==> src/rtl/serial_alu_controller_pkg.sv <==
// Shared definitions for the bit-serial ALU controller and its one-bit ALU.
//   CONTROL_WIDTH / MUX_WIDTH : control word and mux select widths
//   F0..F4                    : bit positions inside the control word
//   SEL_*                     : mux select codes (5..7 are illegal)
//   state_t                   : controller FSM state encoding
//   sel_is_legal()            : true for select codes 0..4
package serial_alu_controller_pkg;

    localparam int CONTROL_WIDTH = 5;
    localparam int MUX_WIDTH     = 3;

    // Control word layout: [2:0] select, [3] B enable, [4] A invert.
    localparam int F0 = 0;
    localparam int F1 = 1;
    localparam int F2 = 2;
    localparam int F3 = 3;
    localparam int F4 = 4;

    localparam logic [MUX_WIDTH-1:0] SEL_AND = 3'd0;
    localparam logic [MUX_WIDTH-1:0] SEL_OR  = 3'd1;
    localparam logic [MUX_WIDTH-1:0] SEL_XOR = 3'd2;
    localparam logic [MUX_WIDTH-1:0] SEL_ADD = 3'd3;
    localparam logic [MUX_WIDTH-1:0] SEL_SUB = 3'd4;

    typedef enum logic [1:0] {
        ST_IDLE = 2'd0,
        ST_RUN  = 2'd1,
        ST_DONE = 2'd2
    } state_t;

    function automatic logic sel_is_legal(input logic [MUX_WIDTH-1:0] sel);
        return sel <= SEL_SUB;
    endfunction

endpackage

==> src/rtl/serial_alu_controller_one_bit_alu.sv <==
// One-bit ALU slice used once per clock by the serial controller.
//   a, b        : operand bits (before A invert / B enable are applied)
//   carry_in    : carry from the previous bit
//   borrow_in   : borrow from the previous bit
//   f           : control word (select, B enable, A invert)
//   y           : result bit for the selected operation (0 for illegal selects)
//   carry_out   : full-adder carry, produced for every select
//   borrow_out  : full-subtractor borrow, produced for every select
module one_bit_alu
    import serial_alu_controller_pkg::*;
(
    input  logic                     a,
    input  logic                     b,
    input  logic                     carry_in,
    input  logic                     borrow_in,
    input  logic [CONTROL_WIDTH-1:0] f,
    output logic                     y,
    output logic                     carry_out,
    output logic                     borrow_out
);

    logic a_eff;
    logic b_eff;
    logic sum;
    logic diff;

    assign a_eff = f[F4] ? ~a : a;
    assign b_eff = f[F3] ? b : 1'b0;

    assign sum        = a_eff ^ b_eff ^ carry_in;
    assign carry_out  = (a_eff & b_eff) | (carry_in & (a_eff ^ b_eff));
    assign diff       = a_eff ^ b_eff ^ borrow_in;
    assign borrow_out = (~a_eff & b_eff) | (~(a_eff ^ b_eff) & borrow_in);

    always_comb begin
        y = 1'b0;
        case (f[F2:F0])
            SEL_AND: y = a_eff & b_eff;
            SEL_OR:  y = a_eff | b_eff;
            SEL_XOR: y = a_eff ^ b_eff;
            SEL_ADD: y = sum;
            SEL_SUB: y = diff;
            default: y = 1'b0;
        endcase
    end

endmodule

==> src/rtl/serial_alu_controller.sv <==
// Bit-serial ALU controller: runs one WIDTH-bit operation LSB first through a
// single one_bit_alu, one bit per clock.
//   clk_i, rst_i        : clock, asynchronous active-high reset
//   start_i, f_i        : start request and control word (sampled in IDLE only)
//   a_i, b_i            : operands, captured on an accepted start
//   busy_o              : high in RUN and DONE
//   done_o              : one-cycle pulse; result_o/carry_o/borrow_o valid
//   err_o               : one-cycle pulse after a start with an illegal select
//   result_o, carry_o,
//   borrow_o            : outputs of the last completed operation (held)
//   state_o             : current FSM state, for observation
//
// Handshake: start_i is a request, not a valid/ready pair. It is accepted only
// when busy_o is low (IDLE) and the select is legal; while busy_o is high it is
// dropped, never queued. done_o marks the single cycle in which new results
// first appear; the next start may be accepted in the cycle after done_o.
module serial_alu_controller
    import serial_alu_controller_pkg::*;
#(
    parameter int WIDTH = 8
) (
    input  logic                     clk_i,
    input  logic                     rst_i,
    input  logic                     start_i,
    input  logic [CONTROL_WIDTH-1:0] f_i,
    input  logic [WIDTH-1:0]         a_i,
    input  logic [WIDTH-1:0]         b_i,
    output logic                     busy_o,
    output logic                     done_o,
    output logic                     err_o,
    output logic [WIDTH-1:0]         result_o,
    output logic                     carry_o,
    output logic                     borrow_o,
    output state_t                   state_o
);

    localparam int                CNT_W    = (WIDTH > 1) ? $clog2(WIDTH) : 1;
    localparam logic [CNT_W-1:0]  CNT_LAST = CNT_W'(WIDTH - 1);

    state_t                   state_q;
    state_t                   state_d;
    logic [WIDTH-1:0]         a_q;
    logic [WIDTH-1:0]         b_q;
    logic [CONTROL_WIDTH-1:0] f_q;
    logic [CNT_W-1:0]         cnt_q;
    logic                     carry_q;
    logic                     borrow_q;
    logic [WIDTH-1:0]         shift_q;
    logic [WIDTH-1:0]         shift_next;
    logic [WIDTH-1:0]         result_q;
    logic                     carry_out_q;
    logic                     borrow_out_q;
    logic                     err_q;

    logic alu_y;
    logic alu_carry;
    logic alu_borrow;
    logic accept;
    logic last_bit;

    one_bit_alu u_alu (
        .a          (a_q[cnt_q]),
        .b          (b_q[cnt_q]),
        .carry_in   (carry_q),
        .borrow_in  (borrow_q),
        .f          (f_q),
        .y          (alu_y),
        .carry_out  (alu_carry),
        .borrow_out (alu_borrow)
    );

    assign accept   = (state_q == ST_IDLE) && start_i && sel_is_legal(f_i[F2:F0]);
    assign last_bit = (state_q == ST_RUN) && (cnt_q == CNT_LAST);

    always_comb begin
        shift_next        = shift_q;
        shift_next[cnt_q] = alu_y;
    end

    // State register
    always_ff @(posedge clk_i or posedge rst_i) begin
        if (rst_i) state_q <= ST_IDLE;
        else       state_q <= state_d;
    end

    // Next-state logic
    always_comb begin
        state_d = state_q;
        case (state_q)
            ST_IDLE: if (accept)   state_d = ST_RUN;
            ST_RUN:  if (last_bit) state_d = ST_DONE;
            ST_DONE: state_d = ST_IDLE;
            default: state_d = ST_IDLE;
        endcase
    end

    // FSM outputs
    always_comb begin
        busy_o = 1'b0;
        done_o = 1'b0;
        case (state_q)
            ST_RUN:  busy_o = 1'b1;
            ST_DONE: begin
                busy_o = 1'b1;
                done_o = 1'b1;
            end
            default: ;
        endcase
    end

    // Datapath: operand capture, serial shift, flags and held outputs.
    always_ff @(posedge clk_i or posedge rst_i) begin
        if (rst_i) begin
            a_q          <= '0;
            b_q          <= '0;
            f_q          <= '0;
            cnt_q        <= '0;
            carry_q      <= 1'b0;
            borrow_q     <= 1'b0;
            shift_q      <= '0;
            result_q     <= '0;
            carry_out_q  <= 1'b0;
            borrow_out_q <= 1'b0;
            err_q        <= 1'b0;
        end else begin
            err_q <= (state_q == ST_IDLE) && start_i && !sel_is_legal(f_i[F2:F0]);
            if (accept) begin
                a_q      <= a_i;
                b_q      <= b_i;
                f_q      <= f_i;
                cnt_q    <= '0;
                carry_q  <= 1'b0;
                borrow_q <= 1'b0;
            end else if (state_q == ST_RUN) begin
                shift_q  <= shift_next;
                carry_q  <= alu_carry;
                borrow_q <= alu_borrow;
                // Counter parks at the terminal count instead of wrapping.
                if (cnt_q != CNT_LAST) cnt_q <= cnt_q + 1'b1;
            end
            // Outputs load on the edge entering DONE so they are already valid
            // while done_o is high; they carry the same values the shift
            // register and flags hold during DONE.
            if (last_bit) begin
                result_q     <= shift_next;
                carry_out_q  <= alu_carry;
                borrow_out_q <= alu_borrow;
            end
        end
    end

    assign err_o    = err_q;
    assign result_o = result_q;
    assign carry_o  = carry_out_q;
    assign borrow_o = borrow_out_q;
    assign state_o  = state_q;

endmodule

==> config.mk <==
export PLATFORM = ihp-sg13g2
export DESIGN_NAME = serial_alu_controller
export DESIGN_NICKNAME = d
export VERILOG_FILES = /design/src/rtl/serial_alu_controller_pkg.sv /design/src/rtl/serial_alu_controller_one_bit_alu.sv /design/src/rtl/serial_alu_controller.sv
export SDC_FILE = /design/constraint.sdc
export NUM_CORES = 1
export LEC_CHECK = 0
export ABC_AREA = 1
export BUFFER_PORTS_ARGS = -buffer_cell sg13g2_buf_2
export CORE_ASPECT_RATIO = 1.5
export CORE_MARGIN = 17
export CORE_UTILIZATION = 57
export CTS_CLUSTER_DIAMETER = 60
export DETAILED_ROUTE_END_ITERATION = 8
export PLACE_DENSITY = 0.93
export SKIP_LAST_GASP = 1
export SYNTH_ARGS = -nofsm -noshare
export SYNTH_HDL_FRONTEND = slang
export SYNTH_HIERARCHICAL = 1
export SYNTH_SLANG_ARGS = --single-unit
export TNS_END_PERCENT = 10
==> constraint.sdc <==
create_clock -name clk_i -period 3.4 [get_ports clk_i]
set_input_delay 0.68 -clock clk_i [delete_from_list [all_inputs] [get_ports clk_i]]
set_output_delay 0.68 -clock clk_i [all_outputs]
set_load 0.02 [all_outputs]
Yosys cells after proc, flatten, opt, wreduce, memory -nomap -nowiden --
Index checks and enable logic that the tools add are counted. Widths: inputs -> output; s select.
Word-level totals: bits in registers 47, input port bits 24, output and inout bits 15, logic and storage cells 76
Operators by class: add/sub/neg operators 1, order comparisons 3, eq/ne operators 10, multiplexer cells 22, bitwise operators 14, reduce and logical (&&, ||, !) cells 14
Operator list (count):
- $mux 1 | 11
- $mux 3 | 3
- $bwmux 8 | 1
- $bmux 1 s3 | 2
- $eq 3x2->1 const B | 2
- $eq 3x3->1 const B | 2
- $reduce_and 2->1 | 3
- $logic_and 1x1->1 | 5
- $pmux 1 s5 | 1
- $and 1x1->1 | 4
- $lt 3x4->1 const B | 1
- $mux 2 | 2
- $ne 2x2->1 const B | 2
- $not 1->1 | 4
- $pmux 2 s2 | 1
- $reduce_bool 2->1 | 2
- $add 3x1->3 const B | 1
- $demux 1 s3 | 1
- $eq 3x1->1 const B | 1
- $ge 3x1->1 const B | 1
- $le 3x3->1 const B | 1
- $logic_not 3->1 | 1
- $ne 3x3->1 const B | 1
- $or 1x1->1 | 3
- 6 further kinds | 8

Depth between registers and ports, before layout --
Gate-level depths: netlist of the first run.
word-level depth 10, depth in mapped cells 18

By module --
Netlist of the first run, hierarchy kept.
Modules (own cells, without submodules):
- serial_alu_controller | instances 1, cells each 268, area an instance 4051.6 um2
- one_bit_alu | instances 1, cells each 26, area an instance 241.3 um2

Least setup slack after synthesis of the first run --
Ideal clock, no wire load.
kind reg2reg, from reg cnt_q[0], to reg shift_q[5], setup time 0.120 ns, arrival 1.460 ns, data required time 3.280 ns, slack 1.820 ns, cell stages (with the launch flop) 18, clock period less this slack 1.580 ns, cells stage by stage dfrbpq_1 -> buf_8 -> nand2_1 -> nor2_1 -> nand2_1 -> nand2_1 -> nor2_1 -> nand2_1 -> xor2_1 -> nand2b_2 -> nand2_2 -> nor2b_1 -> o21ai_1 -> nand2_1 -> inv_1 -> nand3_1 -> nand3_1 -> nand2_1
Between the ends: word-level cells in the longest chain between the ends 8
Ends and longest elaborated chain:
- start: declaration | RTL line serial_alu_controller.sv:45 | logic [CNT_W-1:0] cnt_q;
- start signal: assignment | RTL line serial_alu_controller.sv:139 | if (cnt_q != CNT_LAST) cnt_q <= cnt_q + 1'b1;
- $bmux 1 s3 | RTL line serial_alu_controller.sv:62 | .a (a_q[cnt_q]),
- $mux 1 (not written as such) | RTL line serial_alu_controller.sv:62
- $not 1->1 | RTL line serial_alu_controller_one_bit_alu.sv:27 | assign a_eff = f[F4] ? ~a : a;
- $mux 1 | RTL line serial_alu_controller_one_bit_alu.sv:27
- $xor 1x1->1 | RTL line serial_alu_controller_one_bit_alu.sv:30, serial_alu_controller_one_bit_alu.sv:32, serial_alu_controller_one_bit_alu.sv:40
- $xor 1x1->1, on equally long branches | RTL line serial_alu_controller_one_bit_alu.sv:32, serial_alu_controller_one_bit_alu.sv:30
- $pmux 1 s5 (*) | RTL line serial_alu_controller_one_bit_alu.sv:37 | case (f[F2:F0])
- via alu_y | RTL line serial_alu_controller.sv:55 | logic alu_y;
- $bwmux 8 (*) | RTL line serial_alu_controller.sv:77 | shift_next[cnt_q] = alu_y;
- end signal: assignment | RTL line serial_alu_controller.sv:135 | shift_q <= shift_next;
- end: declaration | RTL line serial_alu_controller.sv:48 | logic [WIDTH-1:0] shift_q;
Mark *: on every way through the listed nets, which the timed path passes. The rest lies on a longest branch. The select of a mux whose other input is x is not followed. A chain may end at the register's enable or synchronous reset.

Worst setup path after layout of the first run --
from reg cnt_q[1], to reg result_q[5] (netlist: result_o[5])
Between the ends: word-level cells in the longest chain between the ends 8
Ends and longest elaborated chain:
- $bmux 1 s3 | RTL line serial_alu_controller.sv:62
- $mux 1 (not written as such) | RTL line serial_alu_controller.sv:62
- $not 1->1 | RTL line serial_alu_controller_one_bit_alu.sv:27
- $mux 1 | RTL line serial_alu_controller_one_bit_alu.sv:27
- $xor 1x1->1 | RTL line serial_alu_controller_one_bit_alu.sv:30, serial_alu_controller_one_bit_alu.sv:32, serial_alu_controller_one_bit_alu.sv:40
- $xor 1x1->1, on equally long branches | RTL line serial_alu_controller_one_bit_alu.sv:32, serial_alu_controller_one_bit_alu.sv:30
- $pmux 1 s5 (*) | RTL line serial_alu_controller_one_bit_alu.sv:37
- via alu_y | RTL line serial_alu_controller.sv:55
- $bwmux 8 (*) | RTL line serial_alu_controller.sv:77
- end signal: assignment | RTL line serial_alu_controller.sv:145 | result_q <= shift_next;
- end: declaration | RTL line serial_alu_controller.sv:50 | logic [WIDTH-1:0] result_q;
Marks and branches as above.

==> results of run 1 <==
[worst min path at each step]
stage	startpoint	endpoint	slack, ps	cells after the start
final	b_q[5]	b_q[5]	290	2
after floorplan	f_q[1]	f_q[1]	270	2
after global routing	result_o[1]	result_o[1]	310	2
after CTS	b_q[7]	b_q[7]	300	2
after global placement	b_q[7]	b_q[7]	280	2
after detailed placement	b_q[7]	b_q[7]	280	2
[metal layers]
metal | vias up | routed length, um
Metal4 | 0 | 198
Metal3 | 42 | 2612
Metal2 | 845 | 4000
Metal1 | 1066 | -
Metal5 | - | 0
[cell usage after synthesis (all sizes together)]
| cell | number |
|---|---|
| nor2b | 3 |
| dfrbpq | 46 |
| a21oi | 8 |
| xor2 | 1 |
| xnor2 | 1 |
| nor3 | 3 |
| nand3 | 24 |
| o21ai | 29 |
| buf | 10 |
| nand2 | 103 |
| nor2 | 22 |
| nand2b | 5 |
| inv | 39 |
[flip-flops by register name (all words and copies together), names as in the netlist]
register	count
a_q	8
b_q	8
result_o	8
shift_q	7
f_q	5
cnt_q	3
state_o	2
borrow_o	1
borrow_q	1
carry_o	1
carry_q	1
err_o	1
[stage by stage]
step / instance area (um2) / worst slack, ps / std cells / total power, uW
finish: 4772 / 1197 / 354 / 2055
global route: 4772 / 1006 / 354 / 2173
CTS: 4772 / 1269 / 354 / 2056
detailed placement: 4630 / 1299 / 343 / 1848
global placement: 4630 / 1408 / 343 / 1812
floorplan: 4293 / 1709 / 294 / 1673
[placed cells by master, fill, tap and decap left out, drive strengths merged]
master and count:
nor3 3, buf 68, nand2 103, xor2 1, inv 41, nor2 22
nor2b 3, xnor2 1, nand3 24, nand2b 5, o21ai 29, dfrbpq 46
a21oi 8
[power by group]
group	total, uW	switching (uW)	internal, uW
Clock	209	110	98.9
Sequential	1140	89.5	1050
Combinational	704	451	253
[final cells by class]
cell class / count / area share (%)
clock inverter: 2 / 0.2281
multi-input combinational: 199 / 34.90
timing repair buffer: 59 / 10.42
inverter: 39 / 4.487
sequential: 46 / 47.22
clock buffer: 9 / 2.738
[cell families after synthesis]
kind of cell,synth area share [%]
buf+inv,8.707
flops,52.49
xor+xnor,0.6762
compound gates,8.199
simple gates,29.92
[worst register-to-register path, stage by stage (launching register included)]
cell and delay, ps:
dfrbpq_1 240, buf_1 170, nand2_1 140, nor2_1 220
nand2_1 130, nand2_1 60, nor2_1 40, nand2_1 70
xor2_1 170, nand2b_2 120, nand2_2 50, nor2b_1 40
o21ai_1 100, nand2_1 150, inv_1 140, nand3_1 130
nand3_1 60, nand2_1 60
==> results.py, run 1 <==
metrics = {
    "power_and_ir_drop": {
        "powerDensity_nw_per_um2": 430.7,
        "ir_drop_mv": 3.918,
        "p_leak_uw": 0.1740,
    },
    "finish": {
        "layout.nets": 378,
        "n_antenna_cell": 0,
        "multi_input_area_um2": 1666,
        "fill_cells": 381,
        "area_growth_pct": 11.16,
        "register_area_um2": 2253,
        "drive_gt1_share_pct": 18.93,
        "post-route-util_pct": 66.26,
    },
    "die": {
        "coreArea_um2": 7201,
        "n_tap_cell": 0,
        "dieArea_um2": 14710,
        "die_h_um": 140.3,
        "fp.dieW_um": 104.9,
        "rows": 27,
        "io_pins": 39,
        "initial_utilization_pct": 59.61,
    },
    "logic_synthesis": {
        "yosysWarnings": 4,
        "syn-instance-count": 294,
        "synth_top_area_share_pct": 52.49,
        "syn_avg_cell_area_um2": 14.60,
        "seq_area_frac_synth_pct": 52.49,
        "yosys-top-cells-area": "dfrbpq_1 (52%), nand2_1 (16%), o21ai_1 (6.1%)",
        "ys_types": 21,
        "yosys.area.top_type": "dfrbpq_1",
        "yosys_register_bits": 46,
        "syn-cell-area_um2": 4293,
        "synth_nets": 318,
    },
    "clock_network": {
        "htreeDepth": 3,
        "root_buffer": "buf_4",
        "cts_hold_repair.buffers": 0,
        "cts_buffers": 9,
        "cts.path.max_buffers": 2,
        "cts-resized-gates": 0,
        "cts.sinks": 46,
        "cts_tree": "built",
        "clock_latency_ps": 230,
        "clk_pin_slew_ps": 40,
        "postCtsSetupRepairBufs": 0,
    },
    "placement": {
        "dpl.hpwl_um": 5483,
        "gp_congestion": 0.4905,
        "io_buffer_count": 38,
    },
    "setup_path": {
        "cpPeakStageDelay_ps": 240,
        "critPathSlowestCell": "dfrbpq_1",
        "worst_ep_required_time_ps": 3510,
        "path_buf_inv": 2,
        "cp_max_fo": 7,
        "cp-startpoint": "cnt_q[1]",
        "reg2reg_from": "cnt_q[1]",
        "path_cells": "buf_1 -> nand2_1 -> nor2_1 -> nand2_1 -> nand2_1 -> nor2_1 -> nand2_1 -> xor2_1 -> nand2b_2 -> nand2_2 -> nor2b_1 -> o21ai_1 -> nand2_1 -> inv_1 -> nand3_1 -> nand3_1 -> nand2_1",
        "worstSetupPathType": "flop to flop",
        "ff2ff_setup_slack_ps": 1200,
        "critPathLaunchType": "flop",
        "crit_cells": 17,
        "path_common_cell": "nand2_1",
        "end_kind": "flop",
        "rr_worst_depth": 17,
        "r2r_end": "result_o[5]",
        "critPathArrivalTime_ps": 2310,
        "crit_family": "simple AND/OR/NAND/NOR gates",
        "endpoint": "result_o[5]",
    },
    "sta": {
        "drv_fanout": 0,
        "final.setup_skew_ps": 6.604,
        "rsz0062_at_grt": "no",
        "fin_hold_ws_ps": 293.2,
        "fin_setup_tns_ps": 0,
        "setup_viol": 0,
        "finalMaxSlewViolations": 0,
        "fmax_mhz": 454.0,
        "slew_headroom_pct": 91.27,
        "hold_violations": 0,
        "fin_crit_ps": 2203,
        "period_share_pct": 64.79,
        "worst_slew_pin_slew_ps": 218.9,
    },
    "global_route": {
        "grt_pass1_wl_um": 10890,
        "antenna_found_initial": 0,
        "grt.busiest_layer": "Metal2",
        "grt_pass1_vias": 1855,
        "grt_overflow": 0,
        "grt_use_total_pct": 6.695,
        "use_metal2_pct": 18.96,
        "metal4_usage_pct": 0,
        "grt_max_degree": 9,
        "use_metal3_pct": 8.977,
    },
    "drt": {
        "vias_per_cell": 5.517,
        "drcViolationCount": 0,
        "via_count": 1953,
        "dr.pass1.iters": 4,
        "wl_per_cell_um": 19.24,
        "first_iter_violations": 122,
        "wirelength_um": 6811,
        "ant_nets": 0,
    },
    "run": {
        "cap_violations": 0,
    },
    "min_path": {
        "hold_class": "flop to flop",
    },
    "run_status": {
        "status": "finished, final reports clean",
    },
}
Power figures use the tool's default switching activity.
==> run 2: changes to the inputs <==
- ABC_AREA: 1 -> 0
- CORE_UTILIZATION: 57 -> 55
- PLACE_DENSITY: 0.93 -> 0.92
- clock period: 3.4 -> 2.2 ns (I/O delays scaled with it)
==> run 2 against run 1 <==
  * Synthesized area is 11% lower
  * Synthesized cell count down 45%
  * First-iteration DRC count shrank 27%
  * Sequential share of layout area is 5.2 points higher
  * Via count shrank 31%
  * Cell count down 39%
  * Combinational power up 41%
  * Clock power up 54%
  * Routed wire length down 12%
  * Hold slack better by 27 ps
  * Register-to-register slack worse by 720 ps
==> results.py, run 2 <==
metrics = {
    "logic_synthesis": {
        "yosysWarnings": 4,
        "yosys_register_bits": 46,
        "synth_nets": 187,
        "ys_top_cells_by_count": "dfrbpq_1 (46), mux2_1 (37), a21oi_1 (10), nand2_1 (10), nor3_1 (6)",
        "syn-instance-count": 163,
        "syn_avg_cell_area_um2": 23.50,
        "synth_top_area_share_pct": 58.83,
        "synth-xor-area-share_pct": 1.137,
        "ys_types": 26,
        "syn-cell-area_um2": 3830,
        "synth_top_flop_cell": "dfrbpq_1",
        "synthMuxAreaShare_pct": 22.55,
        "seq_area_frac_synth_pct": 58.83,
        "synth_comb_area_leader": "multiplexers",
        "synth_compound_area_share_pct": 3.553,
        "yosys.area.top_type": "dfrbpq_1",
        "synth_most_common_cell": "dfrbpq_1",
        "synthSimpleGateAreaFrac_pct": 10.47,
        "yosys-top-cells-area": "dfrbpq_1 (59%), mux2_1 (18%), mux4_1 (4.0%)",
    },
    "drt": {
        "vias_per_cell": 6.207,
        "wirelength_um": 6007,
        "wl_per_cell_um": 27.68,
        "via_count": 1347,
        "ant_nets": 0,
        "drcViolationCount": 0,
        "first_iter_violations": 89,
        "dr.pass1.iters": 4,
    },
    "setup_path": {
        "cp_max_fo": 8,
        "critPathLaunchType": "flop",
        "worst_ep_required_time_ps": 2310,
        "worstSetupPathType": "flop to flop",
        "end_kind": "flop",
        "critPathArrivalTime_ps": 1830,
    },
    "die": {
        "coreArea_um2": 6652,
        "dieArea_um2": 13910,
        "fp.dieW_um": 102.1,
        "io_pins": 39,
        "die_h_um": 136.2,
        "rows": 26,
        "n_tap_cell": 0,
        "initial_utilization_pct": 57.58,
    },
    "finish": {
        "n_antenna_cell": 0,
        "drive_gt1_share_pct": 23.50,
        "area_growth_pct": 12.27,
        "layout_commonest_cell": "dfrbpq_1",
        "layout.nets": 241,
        "most-common-layout-cells": "dfrbpq_1 (46), buf_2 (38), mux2_1 (37)",
    },
    "global_route": {
        "grt_overflow": 0,
        "grt_pass1_vias": 1415,
        "grt_pass1_wl_um": 9525,
        "antenna_found_initial": 0,
        "grt_max_degree": 9,
        "grt_use_total_pct": 6.559,
    },
    "placement": {
        "io_buffer_count": 38,
        "gp_congestion": 0.5091,
        "pre_cts_ws_ps": 504.6,
        "dpl.hpwl_um": 4830,
    },
    "power_and_ir_drop": {
        "ir_drop_mv": 4.841,
        "powerDensity_nw_per_um2": 729.7,
        "p_leak_uw": 0.1720,
    },
    "min_path": {
        "hold_class": "flop to flop",
    },
    "sta": {
        "rsz0062_at_grt": "no",
        "hold_violations": 0,
        "fmax_mhz": 581.5,
        "fin_crit_ps": 1720,
        "slew_headroom_pct": 80.35,
        "setup_viol": 0,
        "finalMaxSlewViolations": 0,
        "drv_fanout": 0,
        "worst_slew_pin_slew_ps": 492.7,
        "setup_slack_ps": 480.3,
        "fin_setup_tns_ps": 0,
        "final.setup_skew_ps": 3.186,
        "period_share_pct": 78.17,
    },
    "clock_network": {
        "cts_tree": "built",
        "cts_buffers": 9,
        "postCtsSetupRepairBufs": 0,
        "cts.path.max_buffers": 2,
        "htreeDepth": 3,
        "root_buffer": "buf_4",
        "cts-resized-gates": 0,
        "cts.sinks": 46,
        "cts_hold_repair.buffers": 0,
        "clock_latency_ps": 230,
        "clk_pin_slew_ps": 40,
    },
    "run": {
        "cap_violations": 0,
    },
    "run_status": {
        "status": "finished, final reports clean",
    },
}
run 2: cell count changes in the layout (fill, tap and decap cells not counted), sizes merged, moves of 4 or more:
cell	delta
nand3	-20
inv	-35
nand2	-93
nor2	-16
o21ai	-24
buf	-8
mux2	+39
mux4	+4
run 2: final timing paths:
check                       startpoint     endpoint  slack (ps)  cells past startpoint
setup reg to reg              cnt_q[0]   shift_q[3]         480                      8
hold reg to reg            result_o[4]  result_o[4]         320                      1
min in group asynchronous        rst_i       b_q[2]         570                      2
hold / removal             result_o[4]  result_o[4]         320                      1
setup / recovery              cnt_q[0]   shift_q[3]         480                      8
max in group asynchronous        rst_i   state_o[1]        1120                      4
run 2: final cells by class:
cell class	count	area (um2)
fill	327	2351
sequential	46	2253
multi-input combinational	105	1444
timing repair buffer	51	439.1
clock buffer	9	130.6
inverter	4	21.77
clock inverter	2	10.89
run 2: cell families (layout without fill, tap and decap cells):
family	count (synthesis)	count (layout)
flops	46	46
simple gates	44	44
mux	43	43
compound gates	15	15
buf+inv	12	66
xor+xnor	3	3
run 2: power breakdown:
group	total (uW)	switching (uW)	internal, uW
clock	322	169	153
combinational	990	464	527
sequential	1830	194	1630
run 2: per-stage QoR:
step                instances  power, uW  area (um2)  util, %  hold slack, ps
floorplan                 163       2592        3830        -           290.1
global placement          206       2775        4159    62.52           307.7
detailed placement        206       2830        4159    62.52           309.7
CTS                       217       3148        4300    64.65           322.3
global route              217       3297        4300    64.65           336.5
finish                    217       3138        4300    64.65           319.8
run 2: per-layer routing:
metal,vias up,wire length [um],global-route usage [%]
Metal5,-,0,0
Metal4,0,136,0
Metal1,739,-,-
Metal3,29,2238,8.648
Metal2,579,3632,19.36
run 2: worst max-delay path, stage by stage (launching register included):
cell and delay, ps:
dfrbpq_1 290, mux4_1 270, mux2_1 150, xnor2_1 180
xnor2_1 150, nand4_1 150, nand4_1 80, o21ai_1 170
mux2_1 160
